$ cat src/rtl/shift_add_mult_ctrl.sv
// Sequential 4x4 shift-and-add multiplier. Start to done takes 5 cycles; start is ignored while busy.
// Optional MULT_ZERO_SKIP_EN: zero operands go straight to DONE with latency 1.
// No backpressure: done is a one-cycle pulse and product holds until the next accepted start.

module adder_4bits (
  input  logic [3:0] a,
  input  logic [3:0] b,
  output logic [3:0] sum_out,
  output logic       c_out
);
  assign {c_out, sum_out} = {1'b0, a} + {1'b0, b};
endmodule

module shift_add_mult_ctrl (
  input  logic       clk,
  input  logic       rst_n,
  input  logic       start,
  input  logic [3:0] x,
  input  logic [3:0] y,
  output logic       busy,
  output logic       done,
  output logic [7:0] product
);

  localparam logic [1:0] ST_IDLE = 2'd0;
  localparam logic [1:0] ST_CALC = 2'd1;
  localparam logic [1:0] ST_DONE = 2'd2;

  logic [1:0] state;
  logic [3:0] mcand;
  logic [7:0] acc;
  logic [7:0] acc_next;
  logic [1:0] step_cnt;
  logic [3:0] sum_out;
  logic       c_out;

  adder_4bits u_adder (
    .a       (acc[7:4]),
    .b       (mcand),
    .sum_out (sum_out),
    .c_out   (c_out)
  );

  // High nibble accumulates partial products; low nibble shifts out the multiplier bits.
  always_comb begin
    acc_next = {1'b0, acc[7:1]};
    if (acc[0]) begin
      acc_next = {c_out, sum_out, acc[3:1]};
    end
  end

  always_ff @(posedge clk or negedge rst_n) begin
    if (!rst_n) begin
      state    <= ST_IDLE;
      mcand    <= 4'h0;
      acc      <= 8'h00;
      step_cnt <= 2'd0;
      product  <= 8'h00;
    end else begin
      case (state)
        ST_IDLE: begin
          if (start) begin
            mcand    <= x;
            acc      <= {4'h0, y};
            step_cnt <= 2'd0;
`ifdef MULT_ZERO_SKIP_EN
            if ((x == 4'h0) || (y == 4'h0)) begin
              product <= 8'h00;
              state   <= ST_DONE;
            end else begin
              state <= ST_CALC;
            end
`else
            state <= ST_CALC;
`endif
          end
        end
        ST_CALC: begin
          acc <= acc_next;
          if (step_cnt == 2'd3) begin
            product <= acc_next;
            state   <= ST_DONE;
          end else begin
            step_cnt <= step_cnt + 2'd1;
          end
        end
        ST_DONE: begin
          state <= ST_IDLE;
        end
        default: begin
          state <= ST_IDLE;
        end
      endcase
    end
  end

  assign busy = (state == ST_CALC) || (state == ST_DONE);
  assign done = (state == ST_DONE);

endmodule

$ cat config.mk
export PLATFORM = asap7
export DESIGN_NAME = shift_add_mult_ctrl
export DESIGN_NICKNAME = d
export VERILOG_FILES = /design/src/rtl/shift_add_mult_ctrl.sv
export SDC_FILE = /design/constraint.sdc
export NUM_CORES = 1
export LEC_CHECK = 0
export ABC_CLOCK_PERIOD_IN_PS = 480
export BUFFER_PORTS_ARGS = -buffer_cell BUFx3_ASAP7_75t_R
export CAP_MARGIN = 15
export CORE_ASPECT_RATIO = 0.5
export CORE_MARGIN = 1
export CORE_UTILIZATION = 57
export CORNER = WC
export CTS_CLUSTER_SIZE = 25
export DETAILED_ROUTE_END_ITERATION = 8
export GPL_TIMING_DRIVEN = 0
export HOLD_SLACK_MARGIN = 5.0
export PLACE_DENSITY_LB_ADDON = 0.15
export SLEW_MARGIN = 20
export SYNTH_ARGS = -nofsm -noshare
export SYNTH_HDL_FRONTEND = slang
export SYNTH_SLANG_ARGS = --single-unit
$ cat constraint.sdc
# times in ps, capacitances in fF
create_clock -name clk -period 480 [get_ports clk]
set_input_delay 96 -clock clk [delete_from_list [all_inputs] [get_ports clk]]
set_output_delay 96 -clock clk [all_outputs]
set_load 1 [all_outputs]
# Word level (Yosys, flattened, before mapping)

Index checks and enable logic that the tools add are counted.

Register bits: 24
Bits of input ports: 11
Output and inout port bits: 10
Word-level logic and storage cells: 30

Add/sub/neg operators: 2
Equality and inequality tests: 6
Multiplexer cells: 9
Reductions and logical operators: 8

Operators with widths:

| cell                                          | count |
|---|---|
| two-way mux 8 bit                             | 2 |
| one-hot mux 8 bit (2 select lines)            | 1 |
| two-way mux 2 bit                             | 4 |
| one-hot mux 2 bit (2 select lines)            | 2 |
| AND reduction 2 bit                           | 4 |
| inequality test 2 bit, second input constant  | 3 |
| adder 4 x 4 -> 5 bit                          | 1 |
| == test 2 bit, second input constant          | 2 |
| AND reduction 3 bit                           | 1 |
| adder 2 x 1 -> 2 bit, second input constant   | 1 |
| == test 2 x 1 -> 1 bit, second input constant | 1 |
| zero test 2 bit                               | 1 |
| nonzero test 2 bit                            | 1 |
| logical OR 1 bit                              | 1 |

# Depth between registers and ports, before layout

Gate-level depths: netlist of run 1.

Word-level depth: 3
Mapped depth: 7

# By module

A second synthesis of run 1 with hierarchy kept.

Cell total of the unflattened synthesis: 136
Area, all modules: 19.785 um^2

By module, submodules not included:

| module              | times used | cells each | area an instance (um^2) | seq. area each (um^2) |
|---|---|---|---|---|
| shift_add_mult_ctrl | 1          | 120        | 17.642                  | 9.098 |
| adder_4bits         | 1          | 16         | 2.143                   | 0.000 |

# Worst setup path before layout of run 1

Ideal clock, no wire load.

Kind: reg-to-reg
Start: register acc[4]
End: register acc[5]
Library setup time: 11.2 ps
Data arrival time: 394.4 ps
Setup slack: 74.5 ps
Stages on the path, launching flop included: 8
Buffers on the path: 1
Period minus slack after synthesis: 405.5 ps
Cell sequence: DFFASRHQNx1 -> NOR2x1 -> FAx1 -> XOR2x2 -> AND2x2 -> XNOR2x2 -> AO32x1 -> BUFx2

Cells in the longest elaborated chain, start to end: 3

RTL lines:

| element                            | line | source |
|---|---|---|
| start, declared                    | 31   | `logic [7:0] acc;` |
| start signal, assigned             | 64   | `acc <= {4'h0, y};` |
| start signal, assigned             | 79   | `acc <= acc_next;` |
| adder 4 x 4 -> 5 bit               | 11   | `assign {c_out, sum_out} = {1'b0, a} + {1'b0, b};` |
| two-way mux 8 bit                  | 47   | `if (acc[0]) begin` |
| one-hot mux 8 bit (2 select lines) | 60   | `case (state)` |

Every way passes these cells.
A chain may end at the register's enable or synchronous reset.

# Final worst setup path of run 1

Start: register state[0]
End: output port busy

Cells in the longest elaborated chain, start to end: 2

RTL lines:

| element                                                        | line | source |
|---|---|---|
| start, declared                                                | 29   | `logic [1:0] state;` |
| start signal, assigned                                         | 54   | `state <= ST_IDLE;` |
| start signal, assigned                                         | 74   | `state <= ST_CALC;` |
| start signal, assigned                                         | 82   | `state <= ST_DONE;` |
| == test 2 x 1 -> 1 bit / == test 2 bit (equally long branches) | 97   | `assign busy = (state == ST_CALC) \|\| (state == ST_DONE);` |
| logical OR 1 bit *                                             | 97   |  |
| end, declared                                                  | 20   | `output logic busy,` |

Every way passes the cells marked *; elsewhere a longest branch is shown, timed or not.

==> results of run 1 <==
## flip-flops by register name, summed over array words and instances (netlist names)
signal    count
step_cnt      2
acc           8
state         2
product       8
mcand         4
## cell usage after synthesis
cell	instances	area, um2
AND2x2	8	0.700
AND3x1	6	0.525
AND4x1	1	0.102
AO21x1	13	1.14
AO221x1	1	0.146
AO22x1	1	0.131
AO32x1	1	0.117
AOI211x1	1	0.175
AOI21x1	1	0.117
AOI221x1	1	0.204
BUFx2	5	0.365
BUFx3	1	0.0875
DFFASRHQNx1	24	9.10
FAx1	1	0.204
INVx1	22	0.962
MAJx2	2	0.262
NAND2x1	4	0.350
NOR2x1	10	0.875
NOR3x1	1	0.160
OA211x2	4	0.467
OA21x2	6	0.612
OA222x2	1	0.175
OAI21x1	5	0.583
OAI22x1	1	0.146
OR2x2	3	0.262
OR3x1	5	0.437
OR5x1	1	0.117
TIEHIx1	1	0.0437
XNOR2x2	2	0.321
XOR2x2	1	0.160
## stage by stage
| stage | worst slack (ps) | instances |
|---|---|---|
| detailed placement | 56.3 | 205 |
| finish | 18.3 | 210 |
| floorplan | 74.5 | 157 |
| CTS | 10.6 | 209 |
| global placement | 57.9 | 205 |
| global route | 4.02 | 210 |
## per-layer routing
metal | track usage (%) | share of wire, %
M2 | 16.3 | 37
M3 | 13.4 | 46
M4 | 2.94 | 13
M5 | 1.86 | 2.8
M6 | 0 | 0
M7 | 0 | 0
## kinds of logic (layout without fill, tap and decap cells)
group | Yosys count | in the layout | share of synthesized area, %
XOR/XNOR | 3 | 3 | 2.53
adder cells (fa/ha/maj) | 3 | 3 | 2.45
flip-flops | 24 | 24 | 47.8
buffers and inverters | 28 | 53 | 7.43
AO/OA/AOI/OAI | 36 | 36 | 21.1
AND/OR/NAND/NOR | 39 | 39 | 18.5
other | 1 | 24 | 0.230
## critical path: cells and delay by family, from the launching register on
kind | cells | cell delay [ps]
buffers and inverters | 3 | 115
DFF | 1 | 92
and+or+nand+nor | 2 | 85
## power by group through the flow
stage | Clock [uW] | Combinational (uW) | Sequential, uW
finish | 19.7 | 138 | 93.8
global route | 21.3 | 145 | 95.1
CTS | 19.9 | 137 | 93.9
detailed placement | 0 | 136 | 95.2
global placement | 0 | 134 | 94.5
floorplan | 0 | 110 | 92.1
## timing repair
item,in CTS,in global routing
setup endpoints to repair,1,1
resized for setup,1,1
setup buffers,0,1
## path summary, 6_finish.rpt
kind / endpoint / slack (ps) / cells after the start
setup reg to reg: acc[5] / 51 / 7
hold reg to reg: product[7] / 83 / 1
max in group asynchronous: acc[2] / 425 / 1
hold / removal: step_cnt[0] / 17 / 1
min in group clk: mcand[2] / 39 / 2
setup / recovery: busy / 18 / 5
## cell type report
type | count | area [um2] | share of cell area [%]
sequential | 24 | 9.10 | 39.5
multi-input combinational | 81 | 8.49 | 36.9
timing repair buffer | 21 | 1.82 | 7.92
tie | 24 | 1.05 | 4.56
inverter | 22 | 0.991 | 4.31
tap | 28 | 0.816 | 3.55
buffer | 6 | 0.452 | 1.96
clock buffer | 3 | 0.219 | 0.951
clock inverter | 1 | 0.0729 | 0.317
==> results.md, run 1 <==
* Core area at 30.6 um2
* Crit-path cells: BUFx2, INVx3, AND2x2, OR2x2, BUFx3
* Gp weighted congestion at 0.521
* Die ar. at 61.9 um2
* Die H at 6.09 um
* Final instance area at 23.0 um2
* # port buffers at 20
* Clk pin slew, worst setup/hold paths at 60 ps
* DP Wirelength at 249 um
* Seq pwr share at 37.4%
* Vias at 1353
* Area Growth Syn to Fin at 20.8%
* Final Util at 75.1%
* Total global-route track usage at 7.04%
* Max-capacitance violation count at 0
* # setup viols final at 0
* Status: complete, no violations
* Setup TNS at 0 ps
* Critical Path RT at 384 ps
* Int Power at 154 uW
* Max clock buf depth at 2
* # DRC at 0
* Number of synthesized register bits at 24
* CP Max Fanout at 10
* WHS at 17.3 ps
* Global-route wire length before repair at 542 um
* Crit. End Element: output port
* Final Critical Period at 462 ps
* WL/cell at 1.51 um
* Max-slew violations at 0
* Drt first-iter violations at 46
* H-tree depth at 1
* M2 Wirelength at 118 um
* Post-synthesis sequential area ratio at 47.8%
* Pin count of the biggest net entering global routing at 25
* # clock sinks at 24
* Setup crit start: state[0]
* Layout cell share with drive strength beyond 1 at 32.4%
* Crit-path max cell delay at 92 ps
* Hold_buf cts at 0
* RR Startpoint: acc[4]
* Share of total power in combinational logic at 54.8%
* Netlist cell types at 30
* Net switching power at 97.2 uW
* Final-stage net count at 195
* Vias in the first global route at 1278
* Final hold violations at 0
* Latest clock arrival within the worst-skew pair at 74 ps
* Final wirelength at 317 um
* IO Count at 21
* Worst Tran Pin Value at 112 ps
* Clk pwr share at 7.8%
* Root Driver: BUFx2
* Yosys warnings at 1
* WP data arrival at 366 ps
* Ant. Diodes at 0
* FMAX at 2170 MHz
* Worst Setup Start Kind: register
* Fillers at 174
* CTS tree: done
* Num CTS Buffers at 3
* HP Class: input port to asynchronous set/reset pin
* Switch share at 38.7%
* Rel. slew slack at 65.1%
* Critical path type: register to output port
* Slowest CP cell: DFFASRHQNx1
* Num rows at 14
* Clock Skews at 8.37 ps
* Total gr overflow at 0
* Most frequent cells in the layout: DFFASRHQNx1 (24), TIEHIx1 (24), INVx1 (21), BUFx3 (21), AO21x1 (13)
* Design Power at 251 uW
* Leak pwr at 0.218 uW
* Placed Area at 22.6 um2
* Routed wl M4 at 42 um
* Routed Antenna Nets at 0
* Period Utilization, post-route at 96.2%
* Vias per cell at 6.44
* Iteration count of the initial detailed-routing pass at 3
* Die width at 10.2 um
* Pwr Density at 10900 nW/um2
* Synthesized area per cell at 0.142 um2
* Post-Synthesis Cells at 134
* RSZ-0062 raised after global routing: false
* Initial Util at 62.2%
* Synthesized area at 19.0 um2
* M3 WL post-DR at 146 um
* Peak VDD IR at 2.27 mV
(Power assumes the default switching activity.)
==> run 2, diff against run 1 <==
- SKIP_LAST_GASP: not set -> 1
- SYNTH_HIERARCHICAL: not set -> 1
- SYNTH_MINIMUM_KEEP_SIZE: not set -> 0
==> run 2 against run 1 <==
Net effect: power up 11%; via count down 4.1%; routed wire length down 2.8%.
==> results.md, run 2 <==
* Status: complete, no violations
* Root Driver: BUFx2
* Num rows at 15
* Ant. Diodes at 0
* Simple-gate share of the synthesized area at 15.2%
* CTS tree: done
* HP Class: input port to asynchronous set/reset pin
* Final Critical Period at 424 ps
* Crit-path cells: INVx2, AND2x4, OR2x2, BUFx3
* Die width at 10.3 um
* R2r worst-path depth at 8
* Routed Antenna Nets at 0
* Compound-cell area share of the yosys netlist at 23.4%
* Iteration count of the initial detailed-routing pass at 3
* Total gr overflow at 0
* Final instance area at 23.8 um2
* Clk pin slew, worst setup/hold paths at 62 ps
* Routed wl M4 at 25 um
* Slowest CP cell: DFFASRHQNx1
* Clock Skews at 7.02 ps
* Rel. slew slack at 49.2%
* Final hold violations at 0
* Vias in the first global route at 1249
* Post-Synthesis Cells at 136
* Num CTS Buffers at 3
* Global-route wire length before repair at 520 um
* IO Count at 21
* Synthesized area per cell at 0.145 um2
* Core area at 33.5 um2
* H-tree depth at 1
* Period Utilization, post-route at 88.3%
* Reg-to-reg endpoint: product[7]
* Dominant cell by count in the synthesized netlist: DFFASRHQNx1
* Max-slew violations at 0
* Vias per cell at 6.09
* Initial Util at 59.1%
* Die ar. at 63.7 um2
* RR Startpoint: acc[4]
* Netlist cell types at 27
* Pwr Density at 11700 nW/um2
* Gp weighted congestion at 0.516
* Layout Cells excl Fill at 213
* Setup TNS at 0 ps
* Max clock buf depth at 2
* Die H at 6.17 um
* Number of synthesized register bits at 24
* # clock sinks at 24
* RSZ-0062 raised after global routing: false
* Crit. End Element: output port
* FMAX at 2360 MHz
* # setup viols final at 0
* # DRC at 0
* Top post-synthesis cells by count: DFFASRHQNx1 (24), INVx1 (23), NAND2x1 (18)
* DP Wirelength at 240 um
* Worst Setup Start Kind: register
* Vias at 1297
* Peak VDD IR at 3.33 mV
* Xor/xnor cell area share of the yosys netlist at 4.13%
* Worst Tran Pin Value at 162 ps
* Synth area leader: DFFASRHQNx1
* WP data arrival at 328 ps
* Leak pwr at 0.226 uW
* Post-synth ARST share at 100%
* Max-capacitance violation count at 0
* Worst R2R Setup Slack at 64 ps
* Final wirelength at 308 um
* WL/cell at 1.45 um
* Area Growth Syn to Fin at 20.3%
* Hold_buf cts at 0
* M2 Wirelength at 125 um
* Design Power at 277 uW
* Synth Flop Type: DFFASRHQNx1
* Crit-path max cell delay at 112 ps
* Critical path type: register to output port
* Post-synthesis sequential area ratio at 46.0%
* Largest family of logic cells by synthesized area: compound AO/OA/AOI/OAI gates
* Synthesized area at 19.8 um2
* Placed cells at 209
* Latest clock arrival within the worst-skew pair at 74 ps
* Total global-route track usage at 6.57%
* Pin count of the biggest net entering global routing at 25
* Largest regs: acc x8, product x8, mcand x4
* # port buffers at 20
* CP Max Fanout at 9
* Adder-Cell Fraction of Synth Area at 1.69%
* Most frequent cells in the layout: DFFASRHQNx1 (24), TIEHIx1 (24), INVx1 (23)
* Final-stage net count at 196
* Setup Fix Bufs, Post-CTS at 0
* Final Util at 71.2%
* Synth top area cells: DFFASRHQNx1 (46%), NAND2x1 (8.0%), OA21x2 (6.2%)
* M3 WL post-DR at 147 um
* Yosys warnings at 33
* Drt first-iter violations at 8
* Post-CTS sizing at 0
* Critical Path RT at 384 ps
* Layout cell share with drive strength beyond 1 at 33.9%
* Post-synth top area share at 46.0%
* Placed Area at 23.4 um2
## run 2: cell type report
type / instances / area [um2]
well taps: 30 / 0.875
plain buffers: 6 / 0.700
fillers: 197 / 9.65
inverters: 25 / 1.15
flip-flops and latches: 24 / 9.10
repair buffers: 20 / 1.75
tie cells: 24 / 1.05
clock buffers: 4 / 0.394
multi-input cells: 80 / 8.79
## run 2: how the worst max path moves through the flow
stage | endpoint | from | depth (start not counted) | slack, ps
floorplan | product[7] | acc[4] | 8 | 89
global placement | product[7] | acc[4] | 8 | 75
detailed placement | product[7] | acc[4] | 8 | 71
CTS | busy | state[0] | 4 | 57
global route | busy | state[0] | 4 | 43
finish | busy | state[0] | 4 | 56
## run 2: where the power goes
part           switching [uW]  internal, uW
Sequential               16.0          77.3
Combinational            77.7          81.5
Clock                    14.1          10.6
## run 2: critical path, delay by kind of cell, from the launching register on
| kind | cells | cell delay (ps) |
|---|---|---|
| simple gates | 2 | 82 |
| buf+inv | 2 | 58 |
| flops | 1 | 112 |
## run 2: stage by stage
step / hold WS [ps] / setup slack, ps
finish: 20.0 / 56.4
global route: 16.8 / 42.7
CTS: 19.6 / 56.8
detailed placement: 82.3 / 70.6
global placement: 82.9 / 75.2
floorplan: 67.8 / 88.8
## run 2: kinds of logic after synthesis
logic type | after synthesis
xor gates and xnor gates | 5
DFF | 24
and+or+nand+nor | 33
AOI/OAI and AO/OA | 40
buffers and inverters | 31
adders and majority gates | 2
other | 1
## run 2: routing by layer
metal	part of all wire [%]	track usage, %
M5	3.6	1.98
M7	0	0
M3	48	13.5
M6	0	0
M4	8.1	3.02
M2	41	13.7
==> run 3, diff against run 2 <==
- ABC_AREA: not set -> 1
- CORE_UTILIZATION: 57 -> 59
- CTS_BUF_LIST: not set -> BUFx8_ASAP7_75t_R
==> run 3 against run 2 <==
Net effect: sequential share of layout area fell by 2.7 points; worst setup slack worse by 44 ps; synthesized cell count is 8.1% higher; highest routed layer unchanged.
==> results.md, run 3 <==
* # setup viols final at 0
* Worst Setup Start Kind: register
* Crit-path max cell delay at 133 ps
* Die H at 6.24 um
* CP Max Fanout at 10
* Synth top area cells: DFFASRHQNx1 (43%), OAI21x1 (11%), AOI21x1 (7.7%)
* Adder-Cell Fraction of Synth Area at 0.962%
* Number of synthesized register bits at 24
* Final wirelength at 316 um
* Netlist cell types at 24
* Largest family of logic cells by synthesized area: simple AND/OR/NAND/NOR gates
* Vias at 1296
* Largest regs: acc x8, product x8, mcand x4
* Post-synthesis sequential area ratio at 42.9%
* Worst R2R Setup Slack at 82 ps
* IO Count at 21
* Clk pin slew, worst setup/hold paths at 24 ps
* Fillers at 184
* Top post-synthesis cells by count: INVx1 (28), DFFASRHQNx1 (24), OAI21x1 (20)
* Vias per cell at 5.76
* Critical Path RT at 384 ps
* # port buffers at 20
* Peak VDD IR at 3.65 mV
* Synthesized area at 21.2 um2
* M3 WL post-DR at 151 um
* Status: complete, no violations
* Top Layer Used: M5
* Iteration count of the initial detailed-routing pass at 2
* Total global-route track usage at 6.61%
* Synth Flop Type: DFFASRHQNx1
* Setup TNS at 0 ps
* Crit. End Element: output port
* Die ar. at 65.4 um2
* Rel. slew slack at 56.1%
* Max-slew violations at 0
* Yosys warnings at 33
* Most frequent cells in the layout: INVx1 (28), DFFASRHQNx1 (24), TIEHIx1 (24)
* Placed Area at 24.8 um2
* Pwr Density at 12700 nW/um2
* Post-Synthesis Cells at 147
* Simple-gate share of the synthesized area at 22.9%
* Die width at 10.5 um
* CTS tree: done
* Reg-to-reg endpoint: product[7]
* Final instance area at 25.6 um2
* HP Class: input port to asynchronous set/reset pin
* Setup crit start: state[0]
* Final hold violations at 0
* Worst Tran Pin Value at 141 ps
* Initial Util at 62.2%
* Xor/xnor cell area share of the yosys netlist at 3.16%
* RSZ-0062 raised after global routing: false
* H-tree depth at 1
* Period Utilization, post-route at 97.4%
* FMAX at 2140 MHz
* Pin count of the biggest net entering global routing at 25
* WP data arrival at 371 ps
* Core area at 34.1 um2
* Synth area leader: DFFASRHQNx1
* Gp weighted congestion at 0.520
* Dominant cell by count in the synthesized netlist: INVx1
* Drt first-iter violations at 25
* Max-capacitance violation count at 0
* Area Growth Syn to Fin at 20.8%
* DP Wirelength at 255 um
* Leak pwr at 0.227 uW
* Post-synth ARST share at 100%
* Most common cell after layout, fill and taps aside: INVx1
* Post-Place Setup Slack at 66.2 ps
* Max clock buf depth at 2
* Post-CTS sizing at 0
* Latest clock arrival within the worst-skew pair at 65 ps
* Vias in the first global route at 1256
* Final-stage net count at 208
* Root Driver: BUFx8
* Routed wl M4 at 21 um
* Num rows at 15
* WL/cell at 1.40 um
* Global-route wire length before repair at 535 um
* Post-synth top area share at 42.9%
* M2 Wirelength at 128 um
* Clock Skews at 3.63 ps
* Num CTS Buffers at 3
* Layout cell share with drive strength beyond 1 at 22.1%
* Final Critical Period at 467 ps
* CP Capture Point: busy
* Routed Antenna Nets at 0
* # clock sinks at 24
* Crit-path cells: NOR2x2, BUFx6f, OR2x2, BUFx3
* Synthesized area per cell at 0.144 um2
* Compound-cell area share of the yosys netlist at 21.4%
* Total gr overflow at 0
* Ant. Diodes at 0
* Slowest CP cell: DFFASRHQNx1
* Critical path type: register to output port
* RR Startpoint: acc[4]
* Post-route worst setup slack at 12.5 ps
* R2r worst-path depth at 10
* # DRC at 0
==> run 3: cell count changes after synthesis, moves of 3 or more <==
cell / delta
AO21x1: -9
AOI21x1: +9
BUFx2: -3
INVx1: +5
NAND3x1: +5
NOR2x1: +6
NOR2x2: +3
OA211x2: -5
OA21x2: -12
OAI21x1: +20
==> run 3: through the flow <==
step	power (uW)	hold slack [ps]	instances	utilization (%)
floorplan	258	67.8	170	-
global placement	286	81.7	220	72.8
detailed placement	289	83.1	220	72.8
CTS	326	40.4	225	75.1
global route	338	42.2	225	75.1
finish	324	39.2	225	75.1
==> run 3: where the power goes <==
group,switching (uW),internal [uW]
Sequential,17.2,78.7
Combinational,116,75.7
Clock,14.2,22.1
Total,148,177
==> run 3: worst min path at each step <==
stage	start	endpoint	slack, ps	cells after the start
floorplan	rst_n	acc[0]	68	0
global placement	product[2]	product[2]	82	1
detailed placement	product[2]	product[2]	83	1
CTS	rst_n	product[2]	40	1
global route	rst_n	product[2]	42	1
finish	rst_n	acc[2]	39	1
==> run 3: worst max-delay path, delay by kind of cell (launching register included) <==
family / cells / cell delay [ps]
buffers and inverters: 2 / 76
flip-flops: 1 / 133
AND/OR/NAND/NOR: 2 / 95
==> run 3: timing repair <==
action | 4_1_cts | 5_1_grt
endpoints found under the setup margin | 1 | 0
setup buffers | 1 | 0
hold buffers | 0 | 0
==> run 3: layer usage <==
layer	GRT usage, %	vias up
M7	0	-
M6	0	0
M5	1.58	0
M4	2.83	18
M3	13.3	46
M2	14.6	713
M1	-	519
==> run 3: layout make-up <==
cell class	count	area [um2]	share of cell area (%)
clock buffer	4	0.700	2.73
sequential	24	9.10	35.5
tie	24	1.05	4.10
timing repair buffer	21	1.82	7.11
multi-input combinational	88	10.3	40.1
inverter	31	1.46	5.69
buffer	3	0.335	1.31
tap	30	0.875	3.41
==> run 3: cell families after synthesis <==
logic type | after synthesis
AND/OR/NAND/NOR | 45
AO/OA/AOI/OAI | 38
buffers and inverters | 34
flip-flops | 24
XOR/XNOR | 4
adder cells (fa/ha/maj) | 1
other | 1
